--- src/rtl/tl_pkg.sv ---
// Shared types, light encodings and duration helpers for the intersection scheduler.
package tl_pkg;

  localparam int TL_MAX_W = 64;

  typedef enum logic [2:0] {
    A_GREEN  = 3'd0,
    A_YELLOW = 3'd1,
    CLR_AB   = 3'd2,
    B_GREEN  = 3'd3,
    B_YELLOW = 3'd4,
    CLR_BA   = 3'd5
  } phase_e;

  localparam logic [2:0] LT_GREEN  = 3'b100;
  localparam logic [2:0] LT_YELLOW = 3'b010;
  localparam logic [2:0] LT_RED    = 3'b001;

  function automatic logic [TL_MAX_W-1:0] eff_dur(input logic [TL_MAX_W-1:0] x,
                                                 input logic [TL_MAX_W-1:0] floor_v);
    return (x < floor_v) ? floor_v : x;
  endfunction

  function automatic phase_e next_phase(input phase_e p);
    case (p)
      A_GREEN:  return A_YELLOW;
      A_YELLOW: return CLR_AB;
      CLR_AB:   return B_GREEN;
      B_GREEN:  return B_YELLOW;
      B_YELLOW: return CLR_BA;
      default:  return A_GREEN;
    endcase
  endfunction

endpackage

--- src/rtl/tl_phase_timer.sv ---
// Phase timer: latches the phase duration on load and counts cycles elapsed in the phase.
module tl_phase_timer #(
  parameter int CNT_W = 32
) (
  input  logic             clk,
  input  logic             load,
  input  logic [CNT_W-1:0] load_val,
  input  logic             saturate,
  output logic [CNT_W-1:0] cnt,
  output logic             done
);

  localparam logic [CNT_W-1:0] ONE = {{(CNT_W-1){1'b0}}, 1'b1};

  logic [CNT_W-1:0] cnt_q;
  logic [CNT_W-1:0] dur_q;

  // load_val is always >= 1, so dur_q - 1 never wraps
  assign done = (cnt_q == dur_q - ONE);
  assign cnt  = cnt_q;

  always_ff @(posedge clk) begin
    if (load) begin
      cnt_q <= '0;
      dur_q <= load_val;
    end else if (!done) begin
      cnt_q <= cnt_q + ONE;
    end else if (!saturate) begin
      cnt_q <= '0;
    end
  end

endmodule

--- src/rtl/intersection_scheduler.sv ---
// Two-approach intersection phase scheduler (main road A, side road B).
// Optional pedestrian walk support is enabled with the TL_PED_WALK_EN macro.
module intersection_scheduler
  import tl_pkg::*;
#(
  parameter int CNT_W       = 32,
  parameter int MIN_GREEN_A = 2
) (
  input  logic             clk,
  input  logic             reset,
  input  logic [CNT_W-1:0] durGreen,
  input  logic [CNT_W-1:0] durYellow,
  input  logic [CNT_W-1:0] durAllRed,
  input  logic             side_req,
`ifdef TL_PED_WALK_EN
  input  logic             ped_req,
  output logic             walk,
`endif
  output logic [2:0]       lightA,
  output logic [2:0]       lightB,
  output logic [2:0]       phase_q,
  output logic [CNT_W-1:0] cnt_q,
  output logic             req_pend
);

  phase_e           phase_r, phase_d, tgt;
  logic             done, advance, req_in, tmr_load;
  logic [CNT_W-1:0] tmr_val;
  logic [2:0]       light_a_d, light_b_d;

`ifdef TL_PED_WALK_EN
  assign req_in = side_req | ped_req;
`else
  assign req_in = side_req;
`endif

  assign phase_q = phase_r;

  tl_phase_timer #(.CNT_W(CNT_W)) u_timer (
    .clk      (clk),
    .load     (tmr_load),
    .load_val (tmr_val),
    .saturate (phase_r == A_GREEN),
    .cnt      (cnt_q),
    .done     (done)
  );

  always_ff @(posedge clk) begin
    if (!reset) begin
      phase_r  <= CLR_BA;
      req_pend <= 1'b0;
    end else begin
      phase_r <= phase_d;
      // the clear on B_GREEN entry wins over a coincident request
      if (advance && phase_d == B_GREEN)
        req_pend <= 1'b0;
      else if (phase_r != B_GREEN && req_in)
        req_pend <= 1'b1;
    end
    lightA <= light_a_d;
    lightB <= light_b_d;
  end

  // tgt is the phase being held or entered; reset forces the all-red entry
  always_comb begin
    advance  = (phase_r == A_GREEN) ? (done && (req_pend || req_in)) : done;
    phase_d  = advance ? next_phase(phase_r) : phase_r;
    tgt      = reset ? phase_d : CLR_BA;
    tmr_load = !reset || advance;
    case (tgt)
      A_GREEN:            tmr_val = CNT_W'(eff_dur(TL_MAX_W'(durGreen), TL_MAX_W'(MIN_GREEN_A)));
      B_GREEN:            tmr_val = CNT_W'(eff_dur(TL_MAX_W'(durGreen), TL_MAX_W'(1)));
      A_YELLOW, B_YELLOW: tmr_val = CNT_W'(eff_dur(TL_MAX_W'(durYellow), TL_MAX_W'(1)));
      default:            tmr_val = CNT_W'(eff_dur(TL_MAX_W'(durAllRed), TL_MAX_W'(1)));
    endcase
  end

  always_comb begin
    light_a_d = LT_RED;
    light_b_d = LT_RED;
    case (tgt)
      A_GREEN:  light_a_d = LT_GREEN;
      A_YELLOW: light_a_d = LT_YELLOW;
      B_GREEN:  light_b_d = LT_GREEN;
      B_YELLOW: light_b_d = LT_YELLOW;
      default:  ;
    endcase
  end

`ifdef TL_PED_WALK_EN
  logic [TL_MAX_W-1:0] walk_dg, walk_dy, walk_len;
  logic [CNT_W-1:0]    walk_rem;

  always_comb begin
    walk_dg  = eff_dur(TL_MAX_W'(durGreen), TL_MAX_W'(1));
    walk_dy  = eff_dur(TL_MAX_W'(durYellow), TL_MAX_W'(1));
    walk_len = (walk_dg > walk_dy) ? (walk_dg - walk_dy) : TL_MAX_W'(1);
  end

  always_ff @(posedge clk) begin
    if (!reset) begin
      walk     <= 1'b0;
      walk_rem <= '0;
    end else if (advance && phase_d == B_GREEN) begin
      walk     <= 1'b1;
      walk_rem <= CNT_W'(walk_len - TL_MAX_W'(1));
    end else if (phase_r == B_GREEN && walk_rem != '0) begin
      walk_rem <= walk_rem - {{(CNT_W-1){1'b0}}, 1'b1};
    end else begin
      walk <= 1'b0;
    end
  end
`endif

endmodule

--- config.mk ---
export PLATFORM = ihp-sg13g2
export DESIGN_NAME = intersection_scheduler
export DESIGN_NICKNAME = d
export VERILOG_FILES = /design/src/rtl/tl_pkg.sv /design/src/rtl/tl_phase_timer.sv /design/src/rtl/intersection_scheduler.sv
export SDC_FILE = /design/constraint.sdc
export NUM_CORES = 1
export LEC_CHECK = 0
export ABC_AREA = 1
export BUFFER_PORTS_ARGS = -buffer_cell sg13g2_buf_2
export CAP_MARGIN = 20
export CORE_MARGIN = 17
export CORE_UTILIZATION = 30
export CTS_CLUSTER_DIAMETER = 80
export DETAILED_ROUTE_END_ITERATION = 8
export GPL_ROUTABILITY_DRIVEN = 1
export GPL_TIMING_DRIVEN = 0
export SYNTH_ARGS = -nofsm -noshare
export SYNTH_HDL_FRONTEND = slang
export SYNTH_HIERARCHICAL = 1
export SYNTH_SLANG_ARGS = --single-unit
--- constraint.sdc ---
create_clock -name clk -period 4.65 [get_ports clk]
set_input_delay 0.2325 -clock clk [delete_from_list [all_inputs] [get_ports clk]]
set_output_delay 0.2325 -clock clk [all_outputs]
set_load 0.005 [all_outputs]
# Word-level counts from Yosys, hierarchy flattened

Index checks and enable logic that the tools add are counted.

Add/sub/neg operators: 2
Magnitude comparators: 4
Eq/ne operators: 11
Multiplexer cells: 13
Bitwise logic cells: 1
Reduce and logical (&&, ||, !) cells: 10

Operators with widths:

| operator                                                                | count |
|---|---|
| 32-bit 2-to-1 mux                                                       | 6 |
| 32-bit by 1-bit < comparator with 1-bit output, second input constant   | 3 |
| 32-bit case mux with 3 select lines                                     | 1 |
| 32-bit by 1-bit adder with 32-bit output, second input constant         | 1 |
| 32-bit == test                                                          | 1 |
| 32-bit by 2-bit < comparator with 1-bit output, second input constant   | 1 |
| 32-bit by 1-bit subtractor with 32-bit output, second input constant    | 1 |
| 3-bit case mux with 5 select lines                                      | 1 |
| 3-bit by 2-bit == test with 1-bit output, second input constant         | 4 |
| 3-bit case mux with 2 select lines                                      | 2 |
| 3-bit by 1-bit == test with 1-bit output, second input constant         | 2 |
| 3-bit == test, second input constant                                    | 2 |
| 3-bit logical NOT                                                       | 2 |
| 3-bit 2-to-1 mux                                                        | 2 |
| 2-bit OR reduction                                                      | 2 |
| 1-bit logical AND                                                       | 3 |
| 3-bit by 2-bit inequality test with 1-bit output, second input constant | 1 |
| 1-bit logical OR                                                        | 2 |
| 2-bit inequality test, second input constant                            | 1 |
| 1-bit logical NOT                                                       | 1 |
| 1-bit 2-to-1 mux                                                        | 1 |
| 1-bit NOT                                                               | 1 |

Register bits after elaboration: 74
Output and inout port bits: 42

# Longest topological paths before layout

Gate-level depths: netlist of run 1.

Depth after elaboration: 9
Depth in mapped cells: 39
Gate-level depth less buffers: 38

# By module

Netlist of run 1, hierarchy kept.

By module, submodules not included:

| module                 | instances | cells an instance | area an instance (sq um) |
|---|---|---|---|
| tl_phase_timer         | 1         | 588               | 8456.9 |
| intersection_scheduler | 1         | 254               | 2759.7 |

# Least setup slack after synthesis of run 1

No wires, ideal clock.

Path kind: flip-flop to flip-flop
From: register u_timer.dur_q[1]
To: register u_timer.dur_q[31]
Arrival time: 3.305 ns
Data required time: 4.528 ns
Slack: 1.223 ns
Stages on the path, launching flop included: 33
Path through: dfrbpq_1 -> nor2_2 -> nand4_1 -> nor3_2 -> nand4_1 -> nor3_2 -> nand4_1 -> nor3_2 -> nand4_1 -> nor3_2 -> nand4_1 -> nor3_2 -> nand3_1 -> nor2_2 -> nand2_2 -> nand2_1 -> nand2_2 -> inv_1 -> nand4_1 -> inv_1 -> inv_4 -> a21oi_2 -> nor2_2 -> nor2_2 -> inv_2 -> nor2_2 -> inv_1 -> nand2_2 -> inv_4 -> buf_8 -> nand2_1 -> nand3_1 -> mux2_1

Word-level cells in the longest chain between the ends: 9
Elaborated cells between the ends (all ways): 13
Those cells by class: add/sub (1); eq/ne (4); mux (4); reduce/logical (4)

Ends and longest elaborated chain:

| element                                                                   | RTL line                     | source |
|---|---|---|
| start, declared                                                           | tl_phase_timer.sv:16         | `logic [CNT_W-1:0] dur_q;` |
| start signal, assigned                                                    | tl_phase_timer.sv:25         | `dur_q <= load_val;` |
| 32-bit by 1-bit subtractor with 32-bit output (*)                         | tl_phase_timer.sv:19         | `assign done = (cnt_q == dur_q - ONE);` |
| 32-bit == test (*)                                                        | tl_phase_timer.sv:19         |  |
| named net done                                                            | intersection_scheduler.sv:27 | `logic done, advance, req_in, tmr_load;` |
| 1-bit logical AND                                                         | intersection_scheduler.sv:66 | `advance = (phase_r == A_GREEN) ? (done && (req_pend \|\| req_in)) : done;` |
| 1-bit 2-to-1 mux (*)                                                      | intersection_scheduler.sv:66 |  |
| 3-bit 2-to-1 mux (*)                                                      | intersection_scheduler.sv:67 | `phase_d = advance ? next_phase(phase_r) : phase_r;` |
| 3-bit 2-to-1 mux (*)                                                      | n/a                          |  |
| named net tgt[2]                                                          | intersection_scheduler.sv:26 | `phase_e phase_r, phase_d, tgt;` |
| 3-bit == test or 3-bit by 1-bit == test with 1-bit output (tied branches) | intersection_scheduler.sv:70 | `case (tgt)` |
| 2-bit OR reduction                                                        | intersection_scheduler.sv:70 |  |
| 32-bit case mux with 3 select lines (*)                                   | intersection_scheduler.sv:70 |  |
| named net tmr_val[31]                                                     | intersection_scheduler.sv:28 | `logic [CNT_W-1:0] tmr_val;` |

The timed path passes the listed nets; every way through them passes the cells marked *.
A chain may end at the register's enable or synchronous reset.

# Worst setup path in the final report of run 1

From: register u_timer.dur_q[0]
To: register u_timer.dur_q[27]

Same word-level chain as after synthesis.

==> results of run 1 <==
[final cells by class]
class | count | area [µm²] | share of cell area (%)
sequential | 74 | 3630 | 25.6
inverter | 86 | 492 | 3.48
tie | 74 | 537 | 3.80
multi-input combinational | 650 | 6450 | 45.7
clock inverter | 6 | 32.7 | 0.231
clock buffer | 17 | 749 | 5.30
buffer | 30 | 631 | 4.47
timing repair buffer | 181 | 1610 | 11.4
[logic make-up (layout without fill, tap and decap cells)]
family | Yosys count | after routing | synth area share (%)
AND/OR/NAND/NOR | 560 | 560 | 47.6
buffers and inverters | 116 | 320 | 10.0
flip-flops | 74 | 74 | 32.3
XOR/XNOR | 48 | 48 | 6.21
AO/OA/AOI/OAI | 39 | 39 | 3.25
multiplexers | 3 | 3 | 0.485
other | 2 | 74 | 0.129
[how the worst min path moves through the flow]
stage                            from  depth (start not counted)           endpoint  slack (ps)
floorplan           u_timer/dur_q[14]                          2  u_timer/dur_q[14]         290
global placement    u_timer/dur_q[13]                          2  u_timer/dur_q[13]         310
detailed placement  u_timer/dur_q[14]                          2  u_timer/dur_q[14]         320
CTS                          side_req                          3           req_pend         120
global route            durYellow[10]                          5  u_timer/dur_q[10]         100
finish                          reset                          2         phase_q[0]         140
[layer usage]
layer / part of all wire [%] / vias to the layer above
Metal5: 0 / -
Metal4: 4.1 / 0
Metal3: 44 / 189
Metal2: 52 / 2702
Metal1: - / 3203
[sequential cells by signal, summed over array words and instances (netlist names)]
name           cells
u_timer/dur_q     32
phase_q            3
lightB             3
lightA             3
req_pend           1
u_timer/cnt       32
[report_power, final]
part | internal [W] | total (W) | switching (W)
sequential | 0.000884 | 0.000898 | 0.0000137
clock | 0.000520 | 0.000754 | 0.000233
combinational | 0.0000729 | 0.000161 | 0.0000878
total | 0.00148 | 0.00181 | 0.000334
[critical path, delay by kind of cell, from the launching register on]
kind | cells | cell delay (ps)
flops | 1 | 220
buf+inv | 11 | 1090
simple gates | 25 | 2820
compound gates | 2 | 140
[Yosys cell counts, drive strengths merged]
library cell,n,area [µm²]
nand3,71,644
dfrbpq,74,3630
a21oi,6,65.3
nand4,14,152
nor2b,67,818
nand2b,5,45.4
buf,30,631
inv,86,492
nor3,47,688
tiehi,2,14.5
o21ai,33,299
nor2,52,439
xor2,2,29.0
nor4,15,163
xnor2,46,668
nand2,289,2390
mux2,3,54.4
[metrics by stage]
stage / hold slack (ps) / power [W] / cells
floorplan: 294 / 0.000995 / 914
finish: 139 / 0.00181 / 1118
detailed placement: 318 / 0.00106 / 1082
CTS: 117 / 0.00182 / 1106
global placement: 311 / 0.00106 / 1054
global route: 105 / 0.00188 / 1118
[what timing repair did]
action / CTS / global route
pin swaps: 0 / 10
resized for setup: 0 / 9
endpoints found under the hold margin: 0 / 0
endpoints found under the setup margin: 15 / 57
setup buffers: 1 / 12
==> out/results.txt, run 1 <==
Type of origin of the critical path: register
Commonest non-fill, non-tap cell in the layout: nand2_1
TritonCTS clock tree: done
H-tree levels: 4
GR peak layer: Metal2
Clock skew: 36.1 ps
Wl on Metal2: 16.2 mm
Slowest CP cell: nand4_1
TAP cells: 0
Status: finished, violations left
Starting density of the core: 30.8%
Synth Register Bits: 74
Share of layout cells above drive strength 1: 34.4%
Final wirelength: 31.0 mm
Initial antenna violation count: 0
Clk Latency, worst-skew pair: 320 ps
Antenna Cells: 0
Worst slew pin tran: 370 ps
Fillers: 2,440
Failing checks: fanout limit
R2R Path End: u_timer/dur_q[27]
CP Capture Point: u_timer/dur_q[27]
Pwr dens: 128 nW/µm²
Clk sink count: 74
Peak fanout along the critical path: 8
# DRC: 0
Metal2 Usage GRT: 19.7%
Metal3 Usage GRT: 12.5%
Crit Path Class: register to register
Period minus WS final: 4380 ps
Number of global-route vias before repair: 5,945
Num CTS Buffers: 17
HPWL Detailed: 26.6 mm
Post-CTS Hold Fix Bufs: 0
Metal3 WL post-DR: 13.5 mm
Iteration count of the initial detailed-routing pass: 5
Area after DPL: 13,200 µm²
Worst path max stage delay: 270 ps
Final setup TNS: 0 ps
Worst Path Required: 4820 ps
Starting DRT DRC Count: 337
Synth Instances: 842
Largest net degree at the start of global routing: 17
Max-fanout violation count: 1
Nets: 1,213
DP Worst Slack: -9.56 ps
Row cnt: 50
LEAKAGE: 1460 nW
Reg2Reg Setup Slack: 270 ps
Routability cong.: 0.559
Yosys warnings: 4
Relative slew slack: 85.3%
Fin. max-slew vios: 0
Post-Syn Area: 11,200 µm²
Hold crit path type: primary input to register
Port bufs: 140
DRT antenna net count: 0
Crit path launch: u_timer/dur_q[0]
Die Width: 227 µm
First-pass GRT wire length: 44.0 mm
Peak VDD IR: 10.1 mV
Unique masters post-synth: 27
Maxcap violations: 0
I/O pin count: 141
Global route total overflow: 0
Maximum root-to-sink buffer count: 2
DR WL Metal4: 1.27 mm
Area Growth Syn to Fin: 26.0%
Origin of the critical flop-to-flop path: u_timer/dur_q[0]
Vias: 6,094
Final setup violation count: 0
Final instance area: 14,100 µm²
Worst Path Arrival: 4560 ps
Via density: 5.45
GRT Metal4 Usage: 0.228%
Mean post-synth cell area: 13.3 µm²
Max Clk Rate: 0.228 GHz
CTS root buf: buf_8
Sequential area share after synthesis: 32.3%
R2R depth: 38
Crit share post-route: 94.3%
CP Capture Type: register
Core ar.: 36,500 µm²
Commonest non-fill, non-tap cells in the layout: nand2_1, buf_2, inv_1
Endpoints failing hold: 0
Most used cell, CP: nand4_1
Finished Core Util: 38.8%
Avg WL per Cell: 27.7 µm
Final WS setup: 265 ps
Full die area: 51,700 µm²
Clk slew on worst S/H paths: 30 ps
Overall global routing resource usage: 7.91%
Die height: 227 µm
(Power assumes the default switching activity.)
==> run 2: changes to the inputs <==
--- a/config.mk
+++ b/config.mk
@@ -11,3 +11,3 @@
 export CORE_MARGIN = 17
-export CORE_UTILIZATION = 30
+export CORE_UTILIZATION = 58
 export CTS_CLUSTER_DIAMETER = 80
@@ -16,2 +16,3 @@
 export GPL_TIMING_DRIVEN = 0
+export PLACE_DENSITY = 0.84
 export SYNTH_ARGS = -nofsm -noshare
==> constraint.sdc (replaced) <==
create_clock -name clk -period 4.65 [get_ports clk]
set_input_delay 0.465 -clock clk [delete_from_list [all_inputs] [get_ports clk]]
set_output_delay 0.465 -clock clk [all_outputs]
set_load 0.005 [all_outputs]
==> run 2 against run 1 <==
Effect of this change: the run still ends with fanout limit unresolved; critical path depth is 1 lower; count of clock-buffer cells in the layout stayed put; maximum frequency is 2.1% higher; clock skew is 23 ps lower; total power is 0.91% lower; worst setup slack better by 89 ps; final area is 0.15% lower; register-to-register slack better by 90 ps; non-clock buffer count is 1 higher; global-route usage is 4.0 points higher; worst hold slack better by 180 ps.
==> out/results.txt, run 2 (synthesized netlist as in run 1, its figures left out) <==
Clk slew on worst S/H paths: 30 ps (about the same)
Crit Path Class: register to register (unchanged)
Metal2 Usage GRT: 30.1% (was 19.7%)
Routability cong.: 0.610 (was 0.559)
Fin. max-slew vios: 0 (unchanged)
Num CTS Buffers: 17 (unchanged)
Global route total overflow: 0 (unchanged)
GRT Metal4 Usage: 0.599% (was 0.228%)
Worst path max stage delay: 240 ps (was 270 ps)
Number of global-route vias before repair: 6,132 (was 5,945)
DP Worst Slack: 11.7 ps (was -9.56 ps)
Die Width: 173 µm (was 227 µm)
CP Capture Type: register (unchanged)
# DRC: 0 (unchanged)
Worst Path Required: 4810 ps (was 4820 ps)
Maximum root-to-sink buffer count: 2 (unchanged)
Sw Ratio: 17.9% (was 18.4%)
Post-CTS Hold Fix Bufs: 0 (unchanged)
Final instance area: 14,100 µm² (about the same)
Wl on Metal2: 12.8 mm (was 16.2 mm)
Core ar.: 18,900 µm² (was 36,500 µm²)
Starting density of the core: 59.4% (was 30.8%)
DR WL Metal4: 1.94 mm (was 1.27 mm)
Port bufs: 140 (unchanged)
Finished Core Util: 74.8% (was 38.8%)
Final setup violation count: 0 (unchanged)
Area after DPL: 13,200 µm² (unchanged)
Antenna Cells: 0 (unchanged)
Crit share post-route: 92.4% (was 94.3%)
Iteration count of the initial detailed-routing pass: 4 (was 5)
Share of layout cells above drive strength 1: 34.3% (was 34.4%)
Reg area: 3630 µm² (unchanged)
Final wirelength: 26.3 mm (was 31.0 mm)
CTS root buf: buf_8 (unchanged)
Worst slew pin tran: 464 ps (was 370 ps)
Switch Pwr: 0.000321 W (was 0.000334 W)
Endpoints failing hold: 0 (unchanged)
Starting DRT DRC Count: 502 (was 337)
First-pass GRT wire length: 40.3 mm (was 44.0 mm)
Nets: 1,214 (was 1,213)
Metal3 WL post-DR: 11.4 mm (was 13.5 mm)
Largest net degree at the start of global routing: 17 (unchanged)
Max Clk Rate: 0.233 GHz (was 0.228 GHz)
Peak fanout along the critical path: 8 (unchanged)
PnR Total Power: 0.00180 W (was 0.00181 W)
Relative slew slack: 81.5% (was 85.3%)
Worst Path Arrival: 4460 ps (was 4560 ps)
Metal3 Usage GRT: 18.4% (was 12.5%)
Full die area: 30,000 µm² (was 51,700 µm²)
Peak VDD IR: 5.88 mV (was 10.1 mV)
TAP cells: 0 (unchanged)
TritonCTS clock tree: done (unchanged)
Final WS setup: 354 ps (was 265 ps)
Max-fanout violation count: 1 (unchanged)
LEAKAGE: 392 nW (was 1460 nW)
Clock power frac: 41.1% (was 41.6%)
Via density: 5.46 (was 5.45)
Most used cell, CP: nand4_1 (unchanged)
Maxcap violations: 0 (unchanged)
I/O pin count: 141 (unchanged)
Hold crit path type: register to register (was primary input to register)
Type of origin of the critical path: register (unchanged)
Avg WL per Cell: 23.5 µm (was 27.7 µm)
Sequential share of power: 50.0% (was 49.5%)
Clk Latency, worst-skew pair: 300 ps (was 320 ps)
Status: finished, violations left (unchanged)
Pwr dens: 127 nW/µm² (was 128 nW/µm²)
Clock skew: 12.6 ps (was 36.1 ps)
GR peak layer: Metal2 (unchanged)
Multi-input gate area: 6450 µm² (unchanged)
Failing checks: fanout limit (unchanged)
Hold_ws: 324 ps (was 139 ps)
Vias: 6,110 (was 6,094)
Commonest non-fill, non-tap cell in the layout: nand2_1 (unchanged)
Overall global routing resource usage: 11.9% (was 7.91%)
H-tree levels: 4 (unchanged)
Slowest CP cell: nand4_1 (unchanged)
Combinational power share: 8.9% (about the same)
HPWL Detailed: 21.9 mm (was 26.6 mm)
Row cnt: 36 (was 50)
Initial antenna violation count: 0 (unchanged)
Int Power: 0.00147 W (was 0.00148 W)
Fillers: 906 (was 2,440)
Area Growth Syn to Fin: 25.8% (was 26.0%)
Period minus WS final: 4300 ps (was 4380 ps)
Commonest non-fill, non-tap cells in the layout: nand2_1, buf_2, inv_1 (unchanged)
DRT antenna net count: 0 (unchanged)
Clk sink count: 74 (unchanged)
Die height: 173 µm (was 227 µm)
[run 2: cell count changes in the layout (fill, tap and decap cells not counted)]
cell   change
buf_4      -5
buf_2      +4
buf_1      +2
[run 2: worst max-delay path, delay by kind of cell (launching register included)]
kind,cells,cell delay [ps]
AO/OA/AOI/OAI,2,150
buffers and inverters,9,930
flip-flops,1,220
AND/OR/NAND/NOR,26,2850
[run 2: timing repair]
action	4_1_cts	5_1_grt
setup buffers	0	14
gates resized for setup	1	4
setup endpoints to repair	1	56
pin swaps	0	7
[run 2: final timing paths]
kind              cells after the start                end              start  slack (ps)
hold reg to reg                       2  u_timer/dur_q[14]  u_timer/dur_q[14]         320
setup reg to reg                     37  u_timer/dur_q[30]   u_timer/dur_q[0]         350
hold / removal                        2  u_timer/dur_q[14]  u_timer/dur_q[14]         320
setup / recovery                     37  u_timer/dur_q[30]   u_timer/dur_q[0]         350
[run 2: final cells by class]
class	instances	share of cell area (%)
multi-input cells	650	45.7
repair buffers	182	11.3
inverters	86	3.48
plain buffers	30	4.47
flip-flops and latches	74	25.7
clock buffers	17	5.31
clock inverters	6	0.231
tie cells	74	3.81
[run 2: layer usage]
| metal | part of all wire, % | vias up |
|---|---|---|
| Metal1 | - | 3202 |
| Metal2 | 49 | 2660 |
| Metal3 | 44 | 236 |
| Metal4 | 7.4 | 12 |
| Metal5 | 0.57 | - |
[run 2: power groups by stage]
stage | registers (W) | logic, W | clock network (W)
2_1_floorplan | 0.000901 | 0.0000934 | 0
3_3_place_gp | 0.000903 | 0.000150 | 0
3_5_place_dp | 0.000904 | 0.000155 | 0
4_1_cts | 0.000898 | 0.000156 | 0.000749
5_1_grt | 0.000900 | 0.000177 | 0.000776
6_report | 0.000898 | 0.000160 | 0.000738
[run 2: per-stage QoR]
stage,TNS [ps],instances
after detailed placement,0,1082
after global routing,-70.5,1119
after CTS,0,1105
after global placement,0,1054
final,0,1119
after floorplan,0,914
==> run 3: changes to the inputs <==
- clock period: 4.65 -> 4.9 ns (I/O delays scaled with it)
==> run 3 against run 2 <==
Effect of this change: clock power down 5.3%; worst hold slack barely moved; critical endpoint is now u_timer/dur_q[2]; critical path depth is 1 lower; first-iteration DRC count shrank 2.8%; largest cell class unchanged; the flow still finishes with violations (fanout limit); die area is the same; cell count fell by 0.54%; global-route usage about the same; final area decreased by 0.36%; utilization down 0.27 points.
==> out/results.txt, run 3 (synthesized netlist as in run 1, its figures left out) <==
TritonCTS clock tree: done (unchanged)
HPWL Detailed: 21.9 mm (unchanged)
H-tree levels: 4 (unchanged)
Worst Path Required: 5060 ps (was 4810 ps)
Hold endpoint: u_timer/dur_q[14] (unchanged)
Core ar.: 18,900 µm² (unchanged)
Hold crit path type: register to register (unchanged)
Fin. max-slew vios: 0 (unchanged)
Avg WL per Cell: 23.5 µm (about the same)
Clk Latency, worst-skew pair: 300 ps (about the same)
Sw Ratio: 17.8% (was 17.9%)
Clk slew on worst S/H paths: 30 ps (about the same)
RSZ-0062 raised after global routing: no
Int Power: 0.00140 W (was 0.00147 W)
Maximum root-to-sink buffer count: 2 (unchanged)
Final wirelength: 26.2 mm (was 26.3 mm)
Full die area: 30,000 µm² (unchanged)
Routability cong.: 0.610 (unchanged)
CP bufs+invs: 8 (was 9)
Num CTS Buffers: 17 (unchanged)
Number of global-route vias before repair: 6,122 (was 6,132)
Post-CTS Hold Fix Bufs: 0 (unchanged)
R2R depth: 36 (was 37)
Max Clk Rate: 0.227 GHz (was 0.233 GHz)
Initial antenna violation count: 0 (unchanged)
I/O pin count: 141 (unchanged)
Status: finished, violations left (unchanged)
Crit share post-route: 89.8% (was 92.4%)
Starting DRT DRC Count: 488 (was 502)
Global route total overflow: 0 (unchanged)
Clk sink count: 74 (unchanged)
CP Capture Type: register (unchanged)
Commonest non-fill, non-tap cell in the layout: nand2_1 (unchanged)
# DRC: 0 (unchanged)
Most used cell, CP: nand4_1 (unchanged)
Period minus WS final: 4400 ps (was 4300 ps)
HP Start: u_timer/dur_q[14] (unchanged)
Worst slew pin tran: 459 ps (was 464 ps)
Reg2Reg Setup Slack: 500 ps (was 350 ps)
Commonest non-fill, non-tap cells in the layout: nand2_1, buf_2, inv_1 (unchanged)
CP top delay family: simple AND/OR/NAND/NOR gates (unchanged)
DRT antenna net count: 0 (unchanged)
R2R Path End: u_timer/dur_q[2] (was u_timer/dur_q[30])
CTS root buf: buf_8 (unchanged)
Overall global routing resource usage: 11.9% (about the same)
Iteration count of the initial detailed-routing pass: 4 (unchanged)
Die height: 173 µm (unchanged)
Relative slew slack: 81.7% (was 81.5%)
Nets: 1,208 (was 1,214)
Failing checks: fanout limit (unchanged)
Clock skew: 12.5 ps (was 12.6 ps)
TAP cells: 0 (unchanged)
Maxcap violations: 0 (unchanged)
Switch Pwr: 0.000303 W (was 0.000321 W)
Port bufs: 140 (unchanged)
Pwr dens: 121 nW/µm² (was 127 nW/µm²)
Origin of the critical flop-to-flop path: u_timer/dur_q[0] (unchanged)
Endpoints failing hold: 0 (unchanged)
Share of layout cells above drive strength 1: 34.1% (was 34.3%)
Row cnt: 36 (unchanged)
First-pass GRT wire length: 40.3 mm (about the same)
Slowest CP cell: nand4_1 (unchanged)
Antenna Cells: 0 (unchanged)
Starting density of the core: 59.4% (unchanged)
Combinational power share: 8.9% (about the same)
Final setup violation count: 0 (unchanged)
LEAKAGE: 393 nW (was 392 nW)
Peak fanout along the critical path: 8 (unchanged)
Die Width: 173 µm (unchanged)
Worst Path Arrival: 4560 ps (was 4460 ps)
Peak VDD IR: 5.58 mV (was 5.88 mV)
Vias: 6,071 (was 6,110)
Final setup TNS: 0 ps (unchanged)
Via density: 5.45 (was 5.46)
Worst path max stage delay: 240 ps (about the same)
WHS Path Cells: 2 (unchanged)
Max-fanout violation count: 1 (unchanged)
Type of origin of the critical path: register (unchanged)
Sequential share of power: 50.1% (was 50.0%)
Area Growth Syn to Fin: 25.4% (was 25.8%)
Clock power frac: 41.1% (about the same)
Crit Path Class: register to register (unchanged)
Largest net degree at the start of global routing: 17 (unchanged)
Hold_ws: 324 ps (about the same)
[run 3: cell types whose count changed in the layout (fill, tap and decap cells not counted), sizes merged]
cell	delta
buf	-6
[run 3: worst register-to-register path: cells and delay by family, from the launching register on]
kind | cells | stage delay (ps)
AND/OR/NAND/NOR | 26 | 3040
buffers and inverters | 8 | 870
flip-flops | 1 | 220
AO/OA/AOI/OAI | 2 | 150
[run 3: worst max path at each step]
stage,start,endpoint,cells past startpoint
3_5_place_dp,u_timer/dur_q[0],u_timer/dur_q[30],33
6_report,u_timer/dur_q[0],u_timer/dur_q[2],36
4_1_cts,u_timer/dur_q[1],u_timer/dur_q[30],33
5_1_grt,u_timer/dur_q[0],u_timer/dur_q[9],35
2_1_floorplan,u_timer/dur_q[1],u_timer/dur_q[31],32
3_3_place_gp,u_timer/dur_q[1],u_timer/dur_q[30],32
[run 3: repair_timing]
item                       in CTS  in global routing
setup buffers                   0                  8
setup endpoints to repair       0                 32
resized for setup               0                  2
[run 3: cell type report]
class	count	area, µm²
multi-input combinational	650	6450
fill	914	4820
buffer	30	631
sequential	74	3630
clock buffer	17	749
tie	74	537
inverter	86	492
clock inverter	6	32.7
timing repair buffer	176	1540
[run 3: metrics by stage]
| step | power, W | utilization, % | instance area, µm² | instances | setup WS, ps |
|---|---|---|---|---|---|
| 6_report | 0.00170 | 74.5 | 14100 | 1113 | 499 |
| 5_1_grt | 0.00176 | 74.5 | 14100 | 1113 | 39.3 |
| 4_1_cts | 0.00171 | 74.1 | 14000 | 1105 | 248 |
| 3_5_place_dp | 0.00101 | 70.0 | 13200 | 1082 | 262 |
| 3_3_place_gp | 0.000999 | 68.9 | 13000 | 1054 | 686 |
| 2_1_floorplan | 0.000944 | - | 11700 | 914 | 1470 |
[run 3: power groups by stage]
stage	registers (W)	clock network, W	logic (W)
final	0.000852	0.000699	0.000151
after CTS	0.000852	0.000711	0.000148
after detailed placement	0.000858	0	0.000147
after floorplan	0.000855	0	0.0000886
after global placement	0.000857	0	0.000142
after global routing	0.000854	0.000736	0.000167
[run 3: routing by layer]
layer / routed length (µm) / up-vias / track usage [%]
Metal1: - / 3188 / -
Metal2: 12500 / 2617 / 30.1
Metal3: 11300 / 254 / 18.4
Metal4: 2220 / 12 / 0.539
Metal5: 151 / - / 0
